--- config.mk ---
export PLATFORM = ihp-sg13g2
export DESIGN_NAME = mem_port_arbiter
export DESIGN_NICKNAME = d
export VERILOG_FILES = /design/src/rtl/mem_port_arbiter.sv
export SDC_FILE = /design/constraint.sdc
export NUM_CORES = 1
export LEC_CHECK = 0
export BUFFER_PORTS_ARGS = -buffer_cell sg13g2_buf_2
export CORE_AREA = 25 25 129 132
export CTS_CLUSTER_SIZE = 8
export DETAILED_ROUTE_END_ITERATION = 16
export DIE_AREA = 0 0 154 157
export PLACE_DENSITY = 0.86
export SLEW_MARGIN = 20
export SYNTH_ARGS = -nofsm -noshare
export SYNTH_HDL_FRONTEND = slang
export SYNTH_SLANG_ARGS = --single-unit
--- constraint.sdc ---
create_clock -name Clock -period 1.9 [get_ports Clock]
set_input_delay 0.38 -clock Clock [delete_from_list [all_inputs] [get_ports Clock]]
set_output_delay 0.38 -clock Clock [all_outputs]
set_load 0.03 [all_outputs]
--- src/rtl/mem_port_arbiter.sv ---
// mem_port_arbiter
// Shares one single-ported memory between the instruction-fetch port and the
// data (load/store) port. One transaction is in flight at a time:
//   IDLE -> ISSUE (strobe held until MemWaitreq=0) -> WAIT (reads only) -> RESP.
// The RESP cycle is the only cycle in which the owning port sees waitreq=0.
//
// Parameters:
//   WORD_SIZE    address/data width
//   MEM_LATENCY  cycles from read accept to valid MemReadData (>=1)
//   STARVE_LIMIT lost arbitrations before the fetch port is forced to win (>=1)
//
// Ports:
//   Clock, Resetn                   clock, asynchronous active-low reset
//   InstrReq/InstrAddr              fetch request and address
//   InstrIn/InstrWaitreq            fetched word, fetch-not-complete flag
//   ReadData/WriteData              data read / write request (write wins if both)
//   DataAddr/DataOut                data address and store data
//   DataIn/DataWaitreq              load word, data-not-complete flag
//   MemAddr/MemRead/MemWrite        memory address and strobes
//   MemWriteData/MemReadData        memory write / read data
//   MemWaitreq                      memory not accepting this cycle
//
// Build option: define MEM_PORT_ARB_RR_EN to replace data-priority with
// starvation guard by strict round-robin between the two ports.

module mem_port_arbiter #(
   parameter int unsigned WORD_SIZE    = 16,
   parameter int unsigned MEM_LATENCY  = 1,
   parameter int unsigned STARVE_LIMIT = 4
) (
   input  logic                 Clock,
   input  logic                 Resetn,
   input  logic                 InstrReq,
   input  logic [WORD_SIZE-1:0] InstrAddr,
   output logic [WORD_SIZE-1:0] InstrIn,
   output logic                 InstrWaitreq,
   input  logic                 ReadData,
   input  logic                 WriteData,
   input  logic [WORD_SIZE-1:0] DataAddr,
   input  logic [WORD_SIZE-1:0] DataOut,
   output logic [WORD_SIZE-1:0] DataIn,
   output logic                 DataWaitreq,
   output logic [WORD_SIZE-1:0] MemAddr,
   output logic                 MemRead,
   output logic                 MemWrite,
   output logic [WORD_SIZE-1:0] MemWriteData,
   input  logic [WORD_SIZE-1:0] MemReadData,
   input  logic                 MemWaitreq
);

   localparam int unsigned LatW = $clog2(MEM_LATENCY + 1);
   localparam logic [LatW-1:0] LatLoad = LatW'(MEM_LATENCY);
   localparam logic [LatW-1:0] LatOne  = LatW'(1);

   typedef enum logic [1:0] {StIdle, StIssue, StWait, StResp} state_e;

   state_e state_q, state_d;

   logic                 owner_data_q, owner_data_d;   // 1 = data port owns the transaction
   logic                 op_write_q, op_write_d;
   logic [WORD_SIZE-1:0] addr_q, addr_d;
   logic [WORD_SIZE-1:0] wdata_q, wdata_d;
   logic [LatW-1:0]      lat_cnt_q, lat_cnt_d;
   logic [WORD_SIZE-1:0] instr_in_q, instr_in_d;
   logic [WORD_SIZE-1:0] data_in_q, data_in_d;

   logic data_req;
   logic any_req;
   logic grant_data;

   assign data_req = ReadData | WriteData;
   assign any_req  = InstrReq | data_req;

`ifdef MEM_PORT_ARB_RR_EN
   // Last winner of a contested arbitration; resets to fetch so data wins first.
   logic last_win_instr_q, last_win_instr_d;

   always_comb begin
      grant_data       = data_req;
      last_win_instr_d = last_win_instr_q;
      if (InstrReq && data_req) begin
         grant_data = last_win_instr_q;
         if (state_q == StIdle) begin
            last_win_instr_d = ~last_win_instr_q;
         end
      end
   end

   always_ff @(posedge Clock or negedge Resetn) begin
      if (!Resetn) begin
         last_win_instr_q <= 1'b1;
      end else begin
         last_win_instr_q <= last_win_instr_d;
      end
   end
`else
   localparam int unsigned StarveW = $clog2(STARVE_LIMIT + 1);
   localparam logic [StarveW-1:0] StarveMax = StarveW'(STARVE_LIMIT);

   logic [StarveW-1:0] starve_cnt_q, starve_cnt_d;

   // Data has priority unless fetch has lost STARVE_LIMIT times in a row.
   always_comb begin
      grant_data   = data_req && !(InstrReq && (starve_cnt_q == StarveMax));
      starve_cnt_d = starve_cnt_q;
      if ((state_q == StIdle) && InstrReq) begin
         if (grant_data) begin
            if (starve_cnt_q != StarveMax) begin
               starve_cnt_d = starve_cnt_q + StarveW'(1);
            end
         end else begin
            starve_cnt_d = '0;
         end
      end
   end

   always_ff @(posedge Clock or negedge Resetn) begin
      if (!Resetn) begin
         starve_cnt_q <= '0;
      end else begin
         starve_cnt_q <= starve_cnt_d;
      end
   end
`endif

   // State register
   always_ff @(posedge Clock or negedge Resetn) begin
      if (!Resetn) begin
         state_q <= StIdle;
      end else begin
         state_q <= state_d;
      end
   end

   // Next-state logic
   always_comb begin
      state_d = state_q;
      unique case (state_q)
         StIdle: begin
            if (any_req) begin
               state_d = StIssue;
            end
         end
         StIssue: begin
            if (!MemWaitreq) begin
               state_d = op_write_q ? StResp : StWait;
            end
         end
         StWait: begin
            if (lat_cnt_q == LatOne) begin
               state_d = StResp;
            end
         end
         StResp: begin
            state_d = StIdle;
         end
         default: begin
            state_d = StIdle;
         end
      endcase
   end

   // Transaction latches, latency counter and read capture
   always_comb begin
      owner_data_d = owner_data_q;
      op_write_d   = op_write_q;
      addr_d       = addr_q;
      wdata_d      = wdata_q;
      lat_cnt_d    = lat_cnt_q;
      instr_in_d   = instr_in_q;
      data_in_d    = data_in_q;
      unique case (state_q)
         StIdle: begin
            if (any_req) begin
               owner_data_d = grant_data;
               op_write_d   = grant_data & WriteData;
               addr_d       = grant_data ? DataAddr : InstrAddr;
               if (grant_data && WriteData) begin
                  wdata_d = DataOut;
               end
            end
         end
         StIssue: begin
            if (!MemWaitreq && !op_write_q) begin
               lat_cnt_d = LatLoad;
            end
         end
         StWait: begin
            lat_cnt_d = lat_cnt_q - LatOne;
            // Captured even if the requester has since dropped its request.
            if (lat_cnt_q == LatOne) begin
               if (owner_data_q) begin
                  data_in_d = MemReadData;
               end else begin
                  instr_in_d = MemReadData;
               end
            end
         end
         default: begin
         end
      endcase
   end

   always_ff @(posedge Clock or negedge Resetn) begin
      if (!Resetn) begin
         owner_data_q <= 1'b0;
         op_write_q   <= 1'b0;
         addr_q       <= '0;
         wdata_q      <= '0;
         lat_cnt_q    <= '0;
         instr_in_q   <= '0;
         data_in_q    <= '0;
      end else begin
         owner_data_q <= owner_data_d;
         op_write_q   <= op_write_d;
         addr_q       <= addr_d;
         wdata_q      <= wdata_d;
         lat_cnt_q    <= lat_cnt_d;
         instr_in_q   <= instr_in_d;
         data_in_q    <= data_in_d;
      end
   end

   // Outputs
   always_comb begin
      MemRead      = (state_q == StIssue) && !op_write_q;
      MemWrite     = (state_q == StIssue) && op_write_q;
      MemAddr      = addr_q;
      MemWriteData = wdata_q;
      InstrIn      = instr_in_q;
      DataIn       = data_in_q;
      InstrWaitreq = InstrReq && !((state_q == StResp) && !owner_data_q);
      DataWaitreq  = data_req && !((state_q == StResp) && owner_data_q);
   end

endmodule

==> flow_summary.toml, run 1 <==
[run_status]
status = "finished, violations left"
violations = "fanout limit"

[clock_network]
ctsHoldBuffers = 0
cts_root_buffer = "buf_4"
htreeDepth = 4
clock_latency_ns = 0.33
cts-buffers-inserted = 17
clock-sinks = 72
cts_setup_buffers = 0
ctsResizeCount = 0
clock_path_buffers = 2
cts_tree = "done"
clk_pin_slew_ns = 0.03

[grt]
grt_pass1_vias = 2375
grt_util_metal2_pct = 16.1
grt_busiest_layer = "Metal2"
grt_max_degree = 17
grt_first_pass_wirelength_microns = 17600
grt_use_metal3_pct = 12.2
overflow = 0
antenna_found_initial = 0
metal4_usage_pct = 0
grt_usage_pct = 6.97

[routing]
drt_first_pass_iters = 4
dr_wl_metal4_microns = 105
wl_per_cell_microns = 31.3
dr.first_iter.drc_count = 103
avgViaCountPerCell = 5.48
dr_wl_metal3_microns = 6140
antenna_left = 0
drc_errors = 0
vias = 2133
routed_wl_microns = 12200
wl_metal2_microns = 5910

[synth]
synthesis.area_sq_um = 5590
syn-num-nets = 279
syn_inst = 209
yosys_warnings = 1
yosysSeqAreaShare_pct = 63.1
ys_ff_latch = 72
syn_avg_cell_area_sq_um = 26.8
synthDistinctLibCells = 24

[critical_path]
crit_path_end_kind = "primary output"
path_class = "flop to primary output"
worst_setup_path_start_kind = "flop"
reg2reg_depth = 4
worst-path-max-fanout = 7
cp_top_family = "buffers and inverters"
required_ns = 1.52
path_cells = "buf_1 > inv_1 > nor3_1 > buf_2"
crit_cells = 4
cp_data_arrival_time_ns = 1.08
critical_path_buf_inv_count = 3
slowest_stage = "dfrbpq_1"
slowest_delay_ns = 0.26

[floorplan]
die_y_microns = 157
start_util_pct = 53.1
core-area_sq_um = 10500
die_area_sq_um = 24200
die_w_microns = 154
nWellTaps = 0
ios = 138
row_count = 27

[place]
pre_cts_ws_ns = 0.481
dp_hpwl_microns = 10100
port_buffers = 137
gp_congestion = 0.611

[power_and_ir_drop]
ir_worst_vdd_uv = 9750
total_power_w = 0.00662
p_leak_nw = 258
p_per_area_nw_per_um2 = 904

[sta]
timing.hold.ws_ns = 0.238
skew_ns = 0.00226
finalMaxSlewViolations = 0
post-route-period-util_pct = 76.7
slew_headroom_pct = 88.2
drv_fanout = 1
period_needed_ns = 1.46
finalSetupTns_ns = 0
worst_pin_slew_ns = 0.297
rsz0062_at_grt = "no"
finalHoldViolCount = 0
finalSetupViolations = 0
clock.fmax_mhz = 686
layout_setup_ws_ns = 0.443

[finish]
layout_common_cells = "buf_2 (140), mux2_1 (73), dfrbpq_1 (72), buf_1 (23), buf_8 (16)"
drive_gt1_share_pct = 43.7
nets = 453
layout_commonest_cell = "buf_2"
num_antenna_cells = 0
syn_to_final_growth_pct = 30.9

[run]
maxCapViolCount = 0

[worst_hold_path]
hold_path.class = "input pin to flop"
holdPathStages = 2
final timing paths:
kind                             start  slack (ns)                to
min in group asynchronous       Resetn        0.26        MemAddr[5]
max reg2reg                 state_q[1]        0.65       MemAddr[15]
min                        DataOut[10]        0.24  MemWriteData[10]
max                         state_q[0]        0.44           MemRead
min reg2reg                 MemAddr[7]        0.32        MemAddr[7]
max in group asynchronous       Resetn        1.05        DataIn[12]
power by group:
part | switching, W | internal [W]
registers | 0.000281 | 0.00309
logic | 0.00122 | 0.000991
clock network | 0.000397 | 0.000646
cell usage after synthesis:
master / n / area share, %
a21o_1: 3 / 0.68
a21oi_1: 3 / 0.49
a21oi_2: 1 / 0.26
and2_1: 1 / 0.16
and3_1: 1 / 0.23
buf_1: 1 / 0.13
buf_4: 3 / 0.78
buf_8: 4 / 1.7
dfrbpq_1: 72 / 63
inv_1: 5 / 0.49
mux2_1: 73 / 24
mux2_2: 7 / 2.5
nand2_1: 6 / 0.78
nand2_2: 2 / 0.39
nand3_1: 2 / 0.32
nand3b_1: 1 / 0.23
nand4_1: 1 / 0.19
nor2_1: 4 / 0.52
nor2_2: 1 / 0.19
nor2b_1: 2 / 0.32
nor3_1: 4 / 0.65
nor3_2: 2 / 0.58
nor4_1: 1 / 0.19
o21ai_1: 9 / 1.5
cell type report:
class,count,area [sq um]
clock buffers,17,392
repair buffers,163,1440
multi-input cells,124,1890
clock inverters,8,43.5
fillers,476,3210
flip-flops and latches,72,3530
inverters,5,27.2
logic make-up (layout without fill, tap and decap cells):
group / after synthesis / in the layout / share of synthesized area, %
multiplexers: 80 / 80 / 26.2
flip-flops: 72 / 72 / 63.1
AND/OR/NAND/NOR: 28 / 28 / 4.77
AO/OA/AOI/OAI: 16 / 16 / 2.89
buffers and inverters: 13 / 193 / 3.08
flip-flops by register name (all words and copies together) (netlist names):
register,flops
MemWriteData,16
op_write_q,1
owner_data_q,1
starve_cnt_q,3
MemAddr,16
state_q,2
lat_cnt_q,1
InstrIn,16
DataIn,16
per-layer routing:
metal | part of all wire, % | vias up
Metal1 | - | 1162
Metal2 | 49 | 945
Metal3 | 51 | 26
Metal4 | 0.86 | 0
Metal5 | 0 | -
worst register-to-register path: stages, from the launching register on:
cell	delay (ns)
dfrbpq_1	0.25
nor2_2	0.15
nor2b_1	0.27
buf_1	0.26
mux2_1	0.21
through the flow:
step                      cells  cell area, sq um  util (%)
after floorplan             209              5590         -
after global placement      364              6880      65.4
after detailed placement    364              6880      65.4
after CTS                   389              7320      69.5
after global routing        389              7320      69.5
final                       389              7320      69.5
(Power assumes the default switching activity.)
==> run 2, diff against run 1 <==
Settings changed: CORE_AREA 25 25 129 132 to 25 25 139 142, DIE_AREA 0 0 154 157 to 0 0 164 167, PLACE_DENSITY 0.86 to 0.76.
Clock period 1.9 ns to 1.2 ns, I/O delays scaled along.
==> flow_summary.toml, run 2 (synthesis results as in run 1) <==
[run_status]
status = "finished, violations left"
violations = "fanout limit"

[sta]
finalHoldViolCount = 0
post-route-period-util_pct = 95.7
rsz0062_at_grt = "yes"
layout_setup_ws_ns = 0.0511
timing.hold.ws_ns = 0.0939
slew_headroom_pct = 91.2
clock.fmax_mhz = 870
skew_ns = 0.00218
worst_pin_slew_ns = 0.221
drv_fanout = 1
finalSetupViolations = 0
period_needed_ns = 1.15
finalMaxSlewViolations = 0

[power_and_ir_drop]
p_leak_nw = 394
ir_worst_vdd_uv = 11700
power_switching_w = 0.00305
p_sw_share_pct = 28.5
p_per_area_nw_per_um2 = 1420
total_power_w = 0.0107
power_frac_clock_pct = 15.6
p_comb_share_pct = 34.5
intPower_w = 0.00762
p_seq_share_pct = 50.0

[floorplan]
core-area_sq_um = 12800
die_area_sq_um = 27400
start_util_pct = 43.5
nWellTaps = 0
row_count = 30
ios = 138
die_w_microns = 164
die_y_microns = 167

[place]
placed_area_sq_um = 7030
gp_congestion = 0.567
dp_cells = 371
dp_hpwl_microns = 10300
port_buffers = 137
pre_cts_ws_ns = 0.0582

[grt]
grt_pass1_vias = 2520
antenna_found_initial = 0
grt_first_pass_wirelength_microns = 18300
grt_usage_pct = 6.27
overflow = 0
grt_max_degree = 17

[routing]
routed_wl_microns = 12400
avgViaCountPerCell = 5.54
drt_first_pass_iters = 4
wl_per_cell_microns = 31.3
dr.first_iter.drc_count = 83
antenna_left = 0
vias = 2205
drc_errors = 0

[worst_hold_path]
holdPathStages = 2
worstHoldStart = "DataOut[6]"
hold_path.class = "input pin to flop"
min_to = "MemWriteData[6]"

[critical_path]
critical_path_buf_inv_count = 2
cp_data_arrival_time_ns = 0.91
rr_startpoint = "state_q[0]"
reg2reg_depth = 6
slowest_stage = "dfrbpq_2"
path_class = "flop to primary output"
worst_setup_path_start_kind = "flop"
rrSetupSlack_ns = 0.09
crit_cells = 4
slowest_delay_ns = 0.25
r2r-end = "MemWriteData[2]"
path_cells = "nand2_1 > o21ai_1 > inv_1 > buf_4"
worst-path-max-fanout = 8
required_ns = 0.96
cp_top_family = "flip-flops"
crit_path_end_kind = "primary output"

[clock_network]
clk_pin_slew_ns = 0.03
ctsHoldBuffers = 0
clock_latency_ns = 0.33
htreeDepth = 4
cts-buffers-inserted = 17
clock_path_buffers = 2
cts_tree = "done"
clock-sinks = 72
cts_root_buffer = "buf_4"

[finish]
layout_commonest_cell = "buf_2"
final_cell_area_sq_um = 7530
drive_gt1_share_pct = 46.0
final_cells = 398
layout_common_cells = "buf_2 (139), mux2_1 (73), dfrbpq_1 (70), buf_8 (23), buf_1 (23)"
num_antenna_cells = 0
syn_to_final_growth_pct = 34.7
nets = 462

[run]
maxCapViolCount = 0
==> run 2: how the worst max path moves through the flow <==
stage | end | startpoint
2_1_floorplan | MemRead | state_q[0]
3_3_place_gp | MemAddr[9] | InstrReq
3_5_place_dp | MemAddr[8] | InstrReq
4_1_cts | MemRead | state_q[0]
5_1_grt | InstrWaitreq | state_q[0]
6_report | InstrWaitreq | state_q[1]
==> run 2: timing repair <==
action / 4_1_cts / 5_1_grt
setup buffers: 2 / 0
pin swaps: 0 / 2
gates resized for setup: 6 / 5
endpoints found under the setup margin: 3 / 9
==> run 2: metrics by stage <==
step / TNS (ns) / util (%)
after floorplan: 0 / -
after global placement: 0 / 54.7
after detailed placement: 0 / 54.7
after CTS: 0 / 58.3
after global routing: -0.0269 / 58.6
final: 0 / 58.6
==> run 2: layer usage <==
layer | wire, microns | global-route usage (%) | vias to the layer above
Metal1 | - | - | 1181
Metal2 | 6100 | 14.3 | 1013
Metal3 | 6310 | 11.1 | 11
Metal4 | 41 | 0 | 0
Metal5 | 0 | 0 | -
==> run 2: cell type report <==
cell class,instances,area [sq um]
Inverter,5,29.0
Multi-Input combinational cell,124,1900
Clock inverter,8,43.5
Timing Repair Buffer,172,1640
Fill cell,642,5310
Clock buffer,17,392
Sequential cell,72,3530
==> run 2: power groups by stage <==
stage / logic (W) / clock network [W] / registers, W
floorplan: 0.00138 / 0 / 0.00625
global placement: 0.00357 / 0 / 0.00534
detailed placement: 0.00362 / 0 / 0.00536
CTS: 0.00368 / 0.00170 / 0.00534
global route: 0.00393 / 0.00180 / 0.00545
finish: 0.00368 / 0.00166 / 0.00533
==> run 3, diff against run 2 <==
Settings changed: CORE_AREA 25 25 139 142 to 25 25 133 136, DIE_AREA 0 0 164 167 to 0 0 158 161, PLACE_DENSITY 0.76 to 0.81, SKIP_CTS_REPAIR_TIMING set to 1.
Clock period 1.2 ns to 1.15 ns, I/O delays scaled along.
==> flow_summary.toml, run 3 (synthesis results as in run 1) <==
[run_status]
status = "finished, violations left"
violations = "fanout limit"

[critical_path]
required_ns = 0.92
slowest_stage = "dfrbpq_2"
slowest_delay_ns = 0.21
cp_top_family = "flip-flops"
path_cells = "buf_8 > nand3_1 > nor2b_2 > buf_8"
critical_path_buf_inv_count = 2
worst-path-max-fanout = 6
worst_setup_path_start_kind = "flop"
cp_common_cell = "buf_8"
path_class = "flop to primary output"
cp_data_arrival_time_ns = 0.92
crit_path_end_kind = "primary output"

[routing]
dr.first_iter.drc_count = 107
drt_first_pass_iters = 4
dr.max_layer_used = "Metal4"
dr_wl_metal3_microns = 6100
drc_errors = 0
avgViaCountPerCell = 5.46
routed_wl_microns = 12300
wl_per_cell_microns = 30.9
wl_metal2_microns = 6090
dr_wl_metal4_microns = 72
vias = 2169
antenna_left = 0

[worst_hold_path]
hold_path.class = "input pin to flop"

[sta]
finalSetupViolations = 0
rsz0062_at_grt = "yes"
skew_ns = 0.00456
finalHoldViolCount = 0
worst_pin_slew_ns = 0.216
finalMaxSlewViolations = 0
slew_headroom_pct = 91.4
period_needed_ns = 1.15
post-route-period-util_pct = 99.6
layout_setup_ws_ns = 0.00412
clock.fmax_mhz = 873
drv_fanout = 1
finalSetupTns_ns = 0

[floorplan]
core-area_sq_um = 11400
die_w_microns = 158
die_y_microns = 161
nWellTaps = 0
ios = 138
start_util_pct = 49.1
die_area_sq_um = 25400
row_count = 28

[finish]
num_antenna_cells = 0
syn_to_final_growth_pct = 34.9
nets = 461
multiInputGateArea_sq_um = 1910
utilization_pct = 66.3
layout_common_cells = "buf_2 (149), mux2_1 (73), dfrbpq_1 (70), buf_8 (24), buf_1 (14)"
final_cell_area_sq_um = 7550
fillers = 507
regArea_sq_um = 3530
layout_commonest_cell = "buf_2"
drive_gt1_share_pct = 48.6

[place]
port_buffers = 137
placed_area_sq_um = 7000
gp_congestion = 0.579
dp_hpwl_microns = 10000
pre_cts_ws_ns = -0.0100

[grt]
antenna_found_initial = 0
grt_pass1_vias = 2449
overflow = 0
grt_max_degree = 17
grt_usage_pct = 6.47
grt_first_pass_wirelength_microns = 17400

[clock_network]
clock-sinks = 72
htreeDepth = 4
clk_pin_slew_ns = 0.03
cts_root_buffer = "buf_4"
clock_path_buffers = 2
clock_latency_ns = 0.33
cts_tree = "done"
cts-buffers-inserted = 17

[power_and_ir_drop]
p_per_area_nw_per_um2 = 1480
p_leak_nw = 308
ir_worst_vdd_uv = 16800

[run]
maxCapViolCount = 0
run 3: layer usage:
metal | GRT usage (%) | up-vias
Metal5 | 0 | -
Metal4 | 0 | 0
Metal3 | 11.5 | 20
Metal2 | 14.6 | 977
Metal1 | - | 1172
run 3: report_power, final:
part,switching [W],total (W),internal [W]
logic,0.00208,0.00388,0.00180
clock network,0.000659,0.00173,0.00107
registers,0.000435,0.00554,0.00511
total,0.00317,0.0111,0.00798
run 3: worst paths after layout:
kind	start	to	slack, ns	cells past startpoint
max	state_q[1]	DataWaitreq	0.004	4
min	DataOut[12]	MemWriteData[12]	0.09	2
max reg2reg	state_q[0]	MemWriteData[1]	0.07	6
min reg2reg	MemAddr[3]	MemAddr[3]	0.32	1
max in group asynchronous	Resetn	DataIn[6]	0.62	3
min in group asynchronous	Resetn	MemWriteData[12]	0.16	1
run 3: area by class of cell:
| class | instances | share of cell area [%] |
|---|---|---|
| clock buffer | 17 | 5.19 |
| clock inverter | 8 | 0.577 |
| inverter | 5 | 0.433 |
| multi-input combinational | 124 | 25.2 |
| sequential | 72 | 46.8 |
| timing repair buffer | 171 | 21.8 |
run 3: worst reg2reg max path, stage delays in order (launching register included):
cell and delay, ns:
dfrbpq_2 0.19, buf_1 0.08, nor2_2 0.12, nand2_2 0.08, a21oi_2 0.12, buf_2 0.17
mux2_2 0.20
run 3: stage by stage:
stage / hold slack, ns / power (W) / std cells
5_1_grt: 0.0598 / 0.0117 / 397
4_1_cts: 0.0734 / 0.0111 / 395
3_5_place_dp: 0.307 / 0.00936 / 370
6_report: 0.0863 / 0.0111 / 397
3_3_place_gp: 0.304 / 0.00928 / 370
2_1_floorplan: 0.285 / 0.00796 / 209
